--- src/rtl/branch_predict_resolve.sv ---
// Branch predictor with EX-stage resolution: 2-bit saturating counters indexed by PC,
// combinational misprediction flush/redirect, and resolved/mispredicted branch statistics.
module branch_predict_resolve #(
    parameter int         INDEX_W  = 4,
    parameter logic [1:0] CNT_INIT = 2'b01
) (
    input  logic        clk,
    input  logic        rst,
    input  logic        branch_ID,
    input  logic [31:0] pc_ID,
    input  logic [31:0] imm_data_ID,
    output logic        BP_ID,
    output logic [31:0] pred_target_ID,
    input  logic        branch_EX,
    input  logic        BP_EX,
    input  logic [31:0] pc_EX,
    input  logic [31:0] imm_data_EX,
    input  logic [2:0]  fun3_EX,
    input  logic [31:0] opA_EX,
    input  logic [31:0] opB_EX,
    output logic        flush,
    output logic [31:0] redirect_pc,
    output logic [31:0] branch_cnt,
    output logic [31:0] mispred_cnt
);

    localparam int ENTRIES = 1 << INDEX_W;

    function automatic logic [1:0] sat_inc2(input logic [1:0] c);
        return (c == 2'b11) ? c : c + 2'b01;
    endfunction

    function automatic logic [1:0] sat_dec2(input logic [1:0] c);
        return (c == 2'b00) ? c : c - 2'b01;
    endfunction

    function automatic logic [31:0] sat_inc32(input logic [31:0] c);
        return (c == 32'hFFFF_FFFF) ? c : c + 32'd1;
    endfunction

    logic [1:0]         table_q [ENTRIES];
    logic [1:0]         table_d [ENTRIES];
    logic [31:0]        branch_cnt_q, branch_cnt_d;
    logic [31:0]        mispred_cnt_q, mispred_cnt_d;
    logic [INDEX_W-1:0] idx_id, idx_ex;
    logic signed [31:0] opa_s, opb_s;
    logic               taken_ex;

    assign idx_id = pc_ID[INDEX_W+1:2];
    assign idx_ex = pc_EX[INDEX_W+1:2];

    // Lookup reads the registered table only, so a same-cycle update is not visible here.
    always_comb begin
        BP_ID          = branch_ID & table_q[idx_id][1];
        pred_target_ID = BP_ID ? (pc_ID + imm_data_ID) : (pc_ID + 32'd4);
    end

    always_comb begin
        opa_s    = opA_EX;
        opb_s    = opB_EX;
        taken_ex = 1'b0;
        case (fun3_EX)
            3'b000:  taken_ex = (opA_EX == opB_EX);
            3'b001:  taken_ex = (opA_EX != opB_EX);
            3'b100:  taken_ex = (opa_s < opb_s);
            3'b101:  taken_ex = (opa_s >= opb_s);
            3'b110:  taken_ex = (opA_EX < opB_EX);
            3'b111:  taken_ex = (opA_EX >= opB_EX);
            default: taken_ex = 1'b0;
        endcase
    end

    always_comb begin
        flush       = branch_EX & (taken_ex != BP_EX);
        redirect_pc = taken_ex ? (pc_EX + imm_data_EX) : (pc_EX + 32'd4);
    end

    always_comb begin
        for (int i = 0; i < ENTRIES; i++) begin
            table_d[i] = table_q[i];
        end
        branch_cnt_d  = branch_cnt_q;
        mispred_cnt_d = mispred_cnt_q;
        if (branch_EX) begin
            table_d[idx_ex] = taken_ex ? sat_inc2(table_q[idx_ex]) : sat_dec2(table_q[idx_ex]);
            branch_cnt_d    = sat_inc32(branch_cnt_q);
        end
        if (flush) begin
            mispred_cnt_d = sat_inc32(mispred_cnt_q);
        end
    end

    always_ff @(posedge clk) begin
        if (!rst) begin
            for (int i = 0; i < ENTRIES; i++) begin
                table_q[i] <= CNT_INIT;
            end
            branch_cnt_q  <= 32'd0;
            mispred_cnt_q <= 32'd0;
        end else begin
            for (int i = 0; i < ENTRIES; i++) begin
                table_q[i] <= table_d[i];
            end
            branch_cnt_q  <= branch_cnt_d;
            mispred_cnt_q <= mispred_cnt_d;
        end
    end

    assign branch_cnt  = branch_cnt_q;
    assign mispred_cnt = mispred_cnt_q;

endmodule
--- config.mk ---
export PLATFORM = asap7
export DESIGN_NAME = branch_predict_resolve
export DESIGN_NICKNAME = d
export VERILOG_FILES = /design/src/rtl/branch_predict_resolve.sv
export SDC_FILE = /design/constraint.sdc
export NUM_CORES = 1
export LEC_CHECK = 0
export BUFFER_PORTS_ARGS = -buffer_cell BUFx2_ASAP7_75t_R
export CORE_ASPECT_RATIO = 1.2
export CORE_MARGIN = 1
export CORE_UTILIZATION = 30
export CORNER = TC
export DETAILED_ROUTE_END_ITERATION = 7
export PLACE_DENSITY = 0.56
export SETUP_SLACK_MARGIN = 10.0
export SLEW_MARGIN = 25
export SYNTH_ARGS = -nofsm -noshare
export SYNTH_HDL_FRONTEND = slang
export SYNTH_SLANG_ARGS = --single-unit
--- constraint.sdc ---
# times in ps, capacitances in fF
create_clock -name clk -period 751 [get_ports clk]
set_input_delay 112.65 -clock clk [delete_from_list [all_inputs] [get_ports clk]]
set_output_delay 112.65 -clock clk [all_outputs]
set_load 5 [all_outputs]
==> results of run 1 <==
## final timing paths
kind | end
min reg2reg | branch_cnt[31]
min | branch_cnt[31]
max reg2reg | mispred_cnt[16]
max | redirect_pc[7]
## routing by layer
layer	wire, um	up-vias
M7	0	-
M6	0	4
M5	132	4
M4	531	139
M3	2090	732
M2	1680	7635
M1	-	5720
## synth_stat cells (3+ instances only)
cell type  instances  area share
AND2x2           136       0.070
AND3x1            99       0.051
AND4x1            33       0.020
AND5x1            16       0.011
AO211x2            3      0.0041
AO21x1           150       0.077
AO221x1            5      0.0043
AO22x1             8      0.0062
AO31x2             8       0.011
AO32x1             4      0.0027
AOI211x1           9      0.0093
AOI21x1           19       0.013
AOI221x1           3      0.0036
BUFx2             50       0.021
DFFHQNx1          96        0.16
INVx1            160       0.041
MAJx2             77       0.059
NAND2x1          107       0.055
NOR2x1            24       0.012
OA211x2           65       0.045
OA21x2            43       0.026
OA22x2             7      0.0060
OAI21x1           22       0.015
OR2x2             32       0.016
OR3x1             59       0.030
OR4x1             15      0.0090
OR5x1              7      0.0048
XNOR2x2           75       0.071
XOR2x2           132        0.12
## where the power goes
| part | switching, mW | internal [mW] |
|---|---|---|
| clock network | 0.0599 | 0.0850 |
| registers | 0.00142 | 0.153 |
| logic | 0.139 | 0.142 |
## registers in the layout (all words and copies together) (netlist names)
name and count:
table_q 32, mispred_cnt 32, branch_cnt 32
## through the flow
step           power, mW  area (um^2)
3_5_place_dp       0.443          197
5_1_grt            0.599          201
2_1_floorplan      0.373          170
4_1_cts            0.585          201
6_report           0.581          201
3_3_place_gp       0.442          197
## cells by family after synthesis
group | count (synthesis)
DFF | 96
AOI/OAI and AO/OA | 352
adders and majority gates | 79
xor gates and xnor gates | 207
and+or+nand+nor | 533
buffers and inverters | 212
## final cells by class
type | count | area (um^2)
fillers | 2837 | 361
multi-input cells | 1171 | 131
flip-flops and latches | 96 | 28.0
clock buffers | 13 | 2.96
well taps | 192 | 5.60
repair buffers | 344 | 25.4
clock inverters | 3 | 0.569
inverters | 160 | 7.00
==> metrics.md, run 1 <==
| Metric | Value |
|---|---|
| Setup CP Type | `input port to output pin` |
| Share of layout cells above drive strength 1 | `0.528` |
| Mapped Area | `roughly 170 um^2` |
| Register area share after synthesis | `0.165` |
| Levels on crit path | `15` |
| RD Place Congestion | `just under 0.6` |
| Post-CTS Setup Repair Bufs | `0` |
| CTS Buf Count | `9` |
| IO Count | `330` |
| R2R depth | `12` |
| XOR/XNOR Fraction of Synth Area | `0.195` |
| Slew of the pin with the lowest slew margin | `~170 ps` |
| Die span in y | `~28 um` |
| DRC Markers | `0` |
| DIE AREA | `around 670 um^2` |
| Compound-Gate Fraction of Synth Area | `0.230` |
| Worst setup path startpoint | `opB_EX[30]` |
| Clock sink count | `96` |
| Hold Path Stages | `1` |
| CP peak stage delay | `around 50 ps` |
| Critical path fanouts, max | `18` |
| Largest net degree at the start of global routing | `64` |
| CP Data Required Time | `638 ps` |
| Via count | `~14,000` |
| Ys flop type | `DFFHQNx1` |
| Syn_nets | `approximately 1,700` |
| Root Buffer Master | `BUFx8` |
| DR iter-0 viols | `about 240` |
| Post-CTS Hold Buffers | `0` |
| Final core occ | `0.357` |
| Worst R2R Setup Slack | `150 ps` |
| Reg-to-reg startpoint | `mispred_cnt[3]` |
| Setup TNS | `0 ps` |
| Power Density | `~2900 nW/um^2` |
| Synthesized-area fraction occupied by adder cells | `0.0618` |
| CP delay by family, top | `simple AND/OR/NAND/NOR gates` |
| RSZ-0062 raised after global routing | `true` |
| Worst Path Arrival | `about 620 ps` |
| Most common cell after layout, fill and taps aside | `BUFx2` |
| Layer with the highest usage | `M2` |
| Syn. warnings | `1` |
| Row cnt | `96` |
| Skew final | `approximately 4.7 ps` |
| Post-CTS sizing | `0` |
| Endpoints failing hold | `0` |
| I/O Buffers | `approximately 330` |
| Worst-Skew Late Latency | `about 58 ps` |
| Diode count | `0` |
| Core ar. | `roughly 560 um^2` |
| Min-delay src | `branch_cnt[31]` |
| Clock transition at path regs | `~22 ps` |
| Most frequent cells in the layout | `BUFx2 (330), INVx1 (160), AO21x1 (150), AND2x2 (136), XOR2x2 (132)` |
| CP startpoint kind | `input port` |
| First-pass iteration count of the detailed router | `6` |
| Achievable frequency | `about 1400 MHz` |
| Vias in the first global route | `13,600` |
| CTS tree | `done` |
| CP most frequent cell | `AND5x1` |
| Fin nets | `approximately 2,000` |
| Max_slew headroom | `0.479` |
| Final min period | `between 700 and 800 ps` |
| Post-synth ARST share | `0` |
| Area Growth Syn to Fin | `18.0%` |
| Max cap viols | `0` |
| Hpwl dp | `3.70 mm` |
| Peak supply drop | `between 0.001 and 0.0015 V` |
| Initial Util | `0.303` |
| CTS H-tree lvls | `3` |
| M4 usage | `0.0388` |
| # setup viols final | `0` |
| Die width | `about 24 um` |
| Worst min path class | `register to register` |
| Global Route M2 Usage | `0.166` |
| Fin Hold WS | `58.8 ps` |
| CTS Buffer Depth | `2` |
| Final WS setup | `between 20 and 25 ps` |
| M3 usage | `0.158` |
| First-pass GRT wire length | `between 6 and 7 mm` |
| Largest family of logic cells by synthesized area | `simple AND/OR/NAND/NOR gates` |
| Lkg Pwr | `~170 nW` |
| ANT nets after route | `0` |
| Worst setup EP type | `output pin` |
| Cell Count Post-Placement | `1,963` |
| Tcrit/Tclk final | `0.972` |
| Dpl ws | `21.7 ps` |
| Register bit total from synthesis | `96` |
| Status | `completed` |
| Buf/Inv on CP | `3` |
| Total grt overflow | `0` |
| Via density | `7.19` |
| All-layer global routing usage | `0.0772` |
| Synth unique cells | `41` |
| Finished Layout Cells | `a little under 2,000` |
| Mean Syn Cell Area | `around 0.11 um^2` |
| Post-synthesis simple-gate area fraction | `0.285` |
| Final Max Slew Viols | `0` |
| Drt wl/cell | `between 2 and 2.5 um` |
| Post-Syn Instances | `1,479` |
| Total routed wirelength | `4.44 mm` |
| Critical Path, Cell by Cell | `BUFx2 -> XNOR2x2 -> AND4x1 -> AND5x1 -> AND5x1 -> AOI21x1 -> OA211x2 -> AO211x2 -> AO221x1 -> NAND2x1 -> BUFx6f -> AND5x1 -> AO21x1 -> XOR2x2 -> BUFx2` |
| CP max stage cell | `AND5x1` |
Note: power is estimated with default switching activity, not from simulation.
==> inputs of run 2 (changes only) <==
Settings changed: CAP_MARGIN from default to 20, CORE_ASPECT_RATIO 1.2 to default.
==> run 2 against run 1 <==
  * Combinational power about the same
  * Largest power group unchanged
  * Cell area is 0.63% lower
  * Critical path depth unchanged
  * Final cell count fell by 0.91%
  * Fmax rose by 1.0%
  * Global-route usage is 0.079 points higher
  * Die area hardly changed
  * Power down 6.0%
  * Critical endpoint is now redirect_pc[22]
  * Largest cell class unchanged
  * First-iteration DRC count is 15% lower
==> metrics.md, run 2 (synthesis gave the netlist of run 1 again) <==
| Metric | Value |
|---|---|
| All-layer global routing usage | `0.0780 (was 0.0772)` |
| Hpwl dp | `3.73 mm (was 3.70 mm)` |
| Die width | `25.8 um (was 23.7 um)` |
| CTS H-tree lvls | `3 (unchanged)` |
| First-pass iteration count of the detailed router | `4 (was 6)` |
| Share of layout cells above drive strength 1 | `0.528 (unchanged)` |
| Power Density | `2740 nW/um^2 (was 2890 nW/um^2)` |
| Tcrit/Tclk final | `0.962 (was 0.972)` |
| # setup viols final | `0 (unchanged)` |
| Most frequent cells in the layout | `BUFx2 (330), INVx1 (160), AO21x1 (150), AND2x2 (136), XOR2x2 (132) (unchanged)` |
| Worst Path Arrival | `610 ps (was 617 ps)` |
| Status | `completed (unchanged)` |
| Initial Util | `0.305 (was 0.303)` |
| Row cnt | `87 (was 96)` |
| Vias in the first global route | `13,300 (was 13,600)` |
| ANT nets after route | `0 (unchanged)` |
| Via count | `14,300 (was 14,200)` |
| CP startpoint kind | `input port (unchanged)` |
| M4 WL post-DR | `511 um (was 531 um)` |
| Worst setup EP type | `output pin (unchanged)` |
| Worst-Skew Late Latency | `58 ps (about the same)` |
| Endpoints failing hold | `0 (unchanged)` |
| Largest net degree at the start of global routing | `58 (was 64)` |
| Diode count | `0 (unchanged)` |
| M2 WL | `1.82 mm (was 1.68 mm)` |
| Clock transition at path regs | `19 ps (was 22 ps)` |
| Setup CP Type | `input port to output pin (unchanged)` |
| Core ar. | `558 um^2 (was 561 um^2)` |
| Root Buffer Master | `BUFx8 (unchanged)` |
| Hold Path Stages | `1 (unchanged)` |
| RD Place Congestion | `0.571 (was 0.578)` |
| Fin nets | `1,984 (unchanged)` |
| First-pass GRT wire length | `6.88 mm (was 6.80 mm)` |
| Achievable frequency | `1380 MHz (was 1370 MHz)` |
| CTS tree | `done (unchanged)` |
| Max_slew headroom | `0.475 (was 0.479)` |
| Total routed wirelength | `4.47 mm (was 4.44 mm)` |
| Post-CTS Hold Buffers | `0 (unchanged)` |
| Fin Hold WS | `57.9 ps (was 58.8 ps)` |
| Slew of the pin with the lowest slew margin | `168 ps (was 167 ps)` |
| Drt wl/cell | `2.28 um (was 2.24 um)` |
| Max cap viols | `0 (unchanged)` |
| Post-route cell area | `199 um^2 (was 201 um^2)` |
| Die span in y | `25.8 um (was 28.1 um)` |
| I/O Buffers | `329 (unchanged)` |
| Area Growth Syn to Fin | `17.3% (was 18.0%)` |
| R2R depth | `12 (unchanged)` |
| Most common cell after layout, fill and taps aside | `BUFx2 (unchanged)` |
| Worst min path class | `register to register (unchanged)` |
| RSZ-0062 raised after global routing | `false (was true)` |
| CP Data Required Time | `638 ps (about the same)` |
| Post-CTS Setup Repair Bufs | `0 (unchanged)` |
| CTS Buffer Depth | `2 (unchanged)` |
| Final min period | `723 ps (was 730 ps)` |
| Clock sink count | `96 (unchanged)` |
| DP Area | `197 um^2 (about the same)` |
| Final Max Slew Viols | `0 (unchanged)` |
| Peak supply drop | `0.00110 V (was 0.00118 V)` |
| IO Count | `330 (unchanged)` |
| DIE AREA | `666 um^2 (about the same)` |
| M3 WL | `2.01 mm (was 2.09 mm)` |
| CTS Buf Count | `9 (unchanged)` |
| DRC Markers | `0 (unchanged)` |
| Post-CTS sizing | `0 (unchanged)` |
| Skew final | `5.15 ps (was 4.75 ps)` |
| Lkg Pwr | `173 nW (was 174 nW)` |
| DR iter-0 viols | `207 (was 244)` |
| Critical path fanouts, max | `22 (was 18)` |
| Setup TNS | `0 ps (unchanged)` |
| Total grt overflow | `0 (unchanged)` |
| Via density | `7.30 (was 7.19)` |
==> run 2: cell types whose count changed in the layout (fill, tap and decap cells not counted) <==
| cell | delta |
|---|---|
| BUFx4f | +1 |
| BUFx24 | -3 |
| INVx6 | +1 |
| BUFx6f | +1 |
| CKINVDCx5p33 | +1 |
| BUFx3 | -1 |
| INVx5 | -1 |
| INVx3 | +1 |
==> run 2: metrics by stage <==
| step | util | instances | worst slack [ps] | total power [mW] |
|---|---|---|---|---|
| finish | 0.357 | 1961 | 28.3 | 0.546 |
| global route | 0.357 | 1961 | 14.4 | 0.564 |
| CTS | 0.357 | 1961 | 29.8 | 0.549 |
| detailed placement | 0.352 | 1945 | 30.2 | 0.443 |
| global placement | 0.352 | 1945 | 34.1 | 0.443 |
| floorplan | - | 1479 | 62.5 | 0.373 |
==> run 2: critical path: stages <==
cell and delay [ps]:
BUFx2 21, XNOR2x2 35, AND4x1 36, AND5x1 46
AND5x1 44, AOI21x1 11, OA211x2 39, AO211x2 28
AO221x1 45, NAND2x1 30, BUFx6f 34, AND5x1 46
AO21x1 20, XOR2x2 28, BUFx2 28
==> run 2: worst paths after layout <==
kind,to,start,slack (ps)
setup / recovery,redirect_pc[22],opB_EX[29],28
hold / removal,branch_cnt[31],branch_cnt[31],58
setup reg to reg,mispred_cnt[16],mispred_cnt[3],152
hold reg to reg,branch_cnt[31],branch_cnt[31],58
==> run 2: routing by layer <==
layer | vias up | share of wire | global-route usage
M1 | 5720 | - | -
M2 | 7714 | 0.41 | 0.181
M3 | 746 | 0.45 | 0.148
M4 | 143 | 0.11 | 0.0368
M5 | 2 | 0.028 | 0.0154
M6 | 0 | 0 | 0
M7 | - | 0 | 0
==> run 2: cell type report <==
| cell class | instances | area, um^2 |
|---|---|---|
| fillers | 2766 | 359 |
| multi-input cells | 1171 | 131 |
| flip-flops and latches | 96 | 28.0 |
| repair buffers | 344 | 25.4 |
| inverters | 160 | 7.00 |
| well taps | 174 | 5.07 |
| clock buffers | 11 | 1.76 |
| clock inverters | 5 | 0.977 |
==> run 2: where the power goes <==
group,internal (mW),switching [mW]
clock,0.0494,0.0603
combinational,0.142,0.140
sequential,0.153,0.00143
==> inputs of run 3 (changes only) <==
Settings changed: PLACE_DENSITY 0.56 to 0.58.
Clock period 751 ps to 579 ps, I/O delays scaled along.
==> run 3 against run 2 <==
  * Critical path depth stayed put
  * Via count up 6.5%
  * Register-to-register slack lost 130 ps
  * The flow now finishes with violations (setup timing)
  * Non-clock buffer count rose by 179
  * First-iteration DRC count grew 53%
  * Setup slack worse by 62 ps
  * Power increased by 45%
==> metrics.md, run 3 (synthesis gave the netlist of run 1 again) <==
| Metric | Value |
|---|---|
| Max_slew headroom | `0.658 (was 0.475)` |
| Slew of the pin with the lowest slew margin | `109 ps (was 168 ps)` |
| CP delay by family, top | `simple AND/OR/NAND/NOR gates (unchanged)` |
| Failing checks | `setup timing` |
| Final core occ | `0.404 (was 0.357)` |
| Skew final | `6.66 ps (was 5.15 ps)` |
| Hpwl dp | `3.85 mm (was 3.73 mm)` |
| Worst Path Arrival | `526 ps (was 610 ps)` |
| Fin nets | `2,166 (was 1,984)` |
| Endpoints failing hold | `0 (unchanged)` |
| DRC Markers | `0 (unchanged)` |
| Setup TNS | `-666 ps (was 0 ps)` |
| Buf/Inv on CP | `3 (unchanged)` |
| Row cnt | `87 (unchanged)` |
| RSZ-0062 raised after global routing | `true (was false)` |
| RD Place Congestion | `0.584 (was 0.571)` |
| CP max stage cell | `AO221x2 (was AND5x1)` |
| I/O Buffers | `329 (unchanged)` |
| Core ar. | `558 um^2 (unchanged)` |
| Root Buffer Master | `BUFx8 (unchanged)` |
| First-pass GRT wire length | `7.18 mm (was 6.88 mm)` |
| Die span in y | `25.8 um (unchanged)` |
| Final WS setup | `-33.4 ps (was 28.3 ps)` |
| Largest net degree at the start of global routing | `65 (was 58)` |
| CTS tree | `done (unchanged)` |
| All-layer global routing usage | `0.0814 (was 0.0780)` |
| Diode count | `0 (unchanged)` |
| IO Count | `330 (unchanged)` |
| Critical path fanouts, max | `5 (was 22)` |
| Most frequent cells in the layout | `BUFx2 (260), BUFx3 (178), INVx1 (160), AO21x1 (145) (was BUFx2 (330), INVx1 (160), AO21x1 (150), AND2x2 (136), XOR2x2 (132))` |
| Share of layout cells above drive strength 1 | `0.582 (was 0.528)` |
| Fin Hold WS | `57.6 ps (was 57.9 ps)` |
| Hold Path Stages | `1 (unchanged)` |
| R2R depth | `13 (was 12)` |
| Initial Util | `0.305 (unchanged)` |
| DP Area | `211 um^2 (was 197 um^2)` |
| Max cap viols | `0 (unchanged)` |
| Drt wl/cell | `2.19 um (was 2.28 um)` |
| CP peak stage delay | `48 ps (was 46 ps)` |
| DIE AREA | `666 um^2 (unchanged)` |
| First-pass iteration count of the detailed router | `5 (was 4)` |
| Final Max Slew Viols | `0 (unchanged)` |
| Peak supply drop | `0.00163 V (was 0.00110 V)` |
| Post-CTS Hold Buffers | `0 (unchanged)` |
| Worst min path class | `register to register (unchanged)` |
| Area of the multi-input gates | `133 um^2 (was 131 um^2)` |
| Area Growth Syn to Fin | `32.6% (was 17.3%)` |
| CTS Buf Count | `9 (unchanged)` |
| CP Data Required Time | `492 ps (was 638 ps)` |
| # setup viols final | `35 (was 0)` |
| Total routed wirelength | `4.69 mm (was 4.47 mm)` |
| Worst-Skew Late Latency | `60 ps (was 58 ps)` |
| Setup CP Type | `input port to output pin (unchanged)` |
| Lkg Pwr | `210 nW (was 173 nW)` |
| Via count | `15,300 (was 14,300)` |
| ANT nets after route | `0 (unchanged)` |
| DR iter-0 viols | `317 (was 207)` |
| Worst setup EP type | `output pin (unchanged)` |
| Clock sink count | `96 (unchanged)` |
| Tot Pwr | `793 uW (was 546 uW)` |
| CTS Buffer Depth | `2 (unchanged)` |
| Via density | `7.12 (was 7.30)` |
| Reg area | `28.0 um^2 (unchanged)` |
| Final min period | `~610 ps` |
| Vias in the first global route | `14,200 (was 13,300)` |
| Fill count | `2,759 (was 2,766)` |
| Achievable frequency | `about 1600 MHz` |
| Die width | `25.8 um (unchanged)` |
| Status | `finished with violations (was completed)` |
| Post-route cell area | `225 um^2 (was 199 um^2)` |
| Levels on crit path | `15 (unchanged)` |
| CTS H-tree lvls | `3 (unchanged)` |
| Power Density | `3520 nW/um^2 (was 2740 nW/um^2)` |
| Clock transition at path regs | `22 ps (was 19 ps)` |
| Critical Path, Cell by Cell | `BUFx12f -> XNOR2x2 -> AND4x1 -> AND5x2 -> AND5x2 -> AOI21x1 -> OA211x2 -> AO211x2 -> AO221x2 -> NAND2x2 -> BUFx6f -> AND3x1 -> AO21x1 -> XNOR2x2 -> BUFx6f (was BUFx2 -> XNOR2x2 -> AND4x1 -> AND5x1 -> AND5x1 -> AOI21x1 -> OA211x2 -> AO211x2 -> AO221x1 -> NAND2x1 -> BUFx6f -> AND5x1 -> AO21x1 -> XOR2x2 -> BUFx2)` |
| Most common cell after layout, fill and taps aside | `BUFx2 (unchanged)` |
| Total grt overflow | `0 (unchanged)` |
| Tcrit/Tclk final | `1.06` |
| CP startpoint kind | `input port (unchanged)` |
run 3: changes by cell type in the layout (fill, tap and decap cells not counted), sizes merged:
cell     delta
INV         -2
NAND2       +1
CKINVDC     +4
BUF       +177
AND2        +2
run 3: worst paths after layout:
kind,end,slack (ps),from
setup / recovery,redirect_pc[28],-33,opB_EX[22]
hold / removal,branch_cnt[31],58,branch_cnt[31]
setup reg to reg,mispred_cnt[22],23,mispred_cnt[4]
hold reg to reg,branch_cnt[31],58,branch_cnt[31]
run 3: layout make-up:
type / count / area share
Clock buffer: 9 / 0.00699
Clock inverter: 7 / 0.00957
Inverter: 160 / 0.0310
Multi-Input combinational cell: 1174 / 0.592
Sequential cell: 96 / 0.124
Tap cell: 174 / 0.0225
Timing Repair Buffer: 523 / 0.214
run 3: worst register-to-register path, stage delays in order, from the launching register on:
cell and delay [ps]:
DFFHQNx1 60, OR5x1 55, OR5x1 54, OR5x1 62, OR3x1 40, OR4x1 42, OR4x1 39, INVx1 18
AND3x4 35, NOR2x1 22, OA211x2 51, BUFx6f 26, NAND2x2 14, AND3x1 25
run 3: metal layers:
metal  GRT usage  share of wire  wire, um  vias up
M7             0              0         0        -
M6             0              0         0        0
M4        0.0340           0.11       504      150
M1             -              -         -     6087
M5        0.0166          0.029       137        2
M2         0.191           0.41      1910     8190
M3         0.156           0.45      2130      828
run 3: through the flow:
stage          instances  setup WS [ps]
4_1_cts             2122          -38.5
6_report            2143          -33.4
3_5_place_dp        2086          -53.3
3_3_place_gp        2086          -50.4
2_1_floorplan       1479          -8.35
5_1_grt             2143          -42.1
run 3: where the power goes:
part           total [mW]  switching [mW]  internal (mW)
logic               0.437           0.196          0.241
registers           0.199         0.00157          0.198
clock network       0.157          0.0910         0.0658
run 3: what timing repair did:
| item | CTS | global route |
|---|---|---|
| setup buffers | 17 | 19 |
| endpoints found under the setup margin | 43 | 47 |
| gates cloned | 3 | 0 |
| gates resized for setup | 146 | 76 |
| hold endpoints to repair | 0 | 0 |
| pin swaps | 64 | 55 |
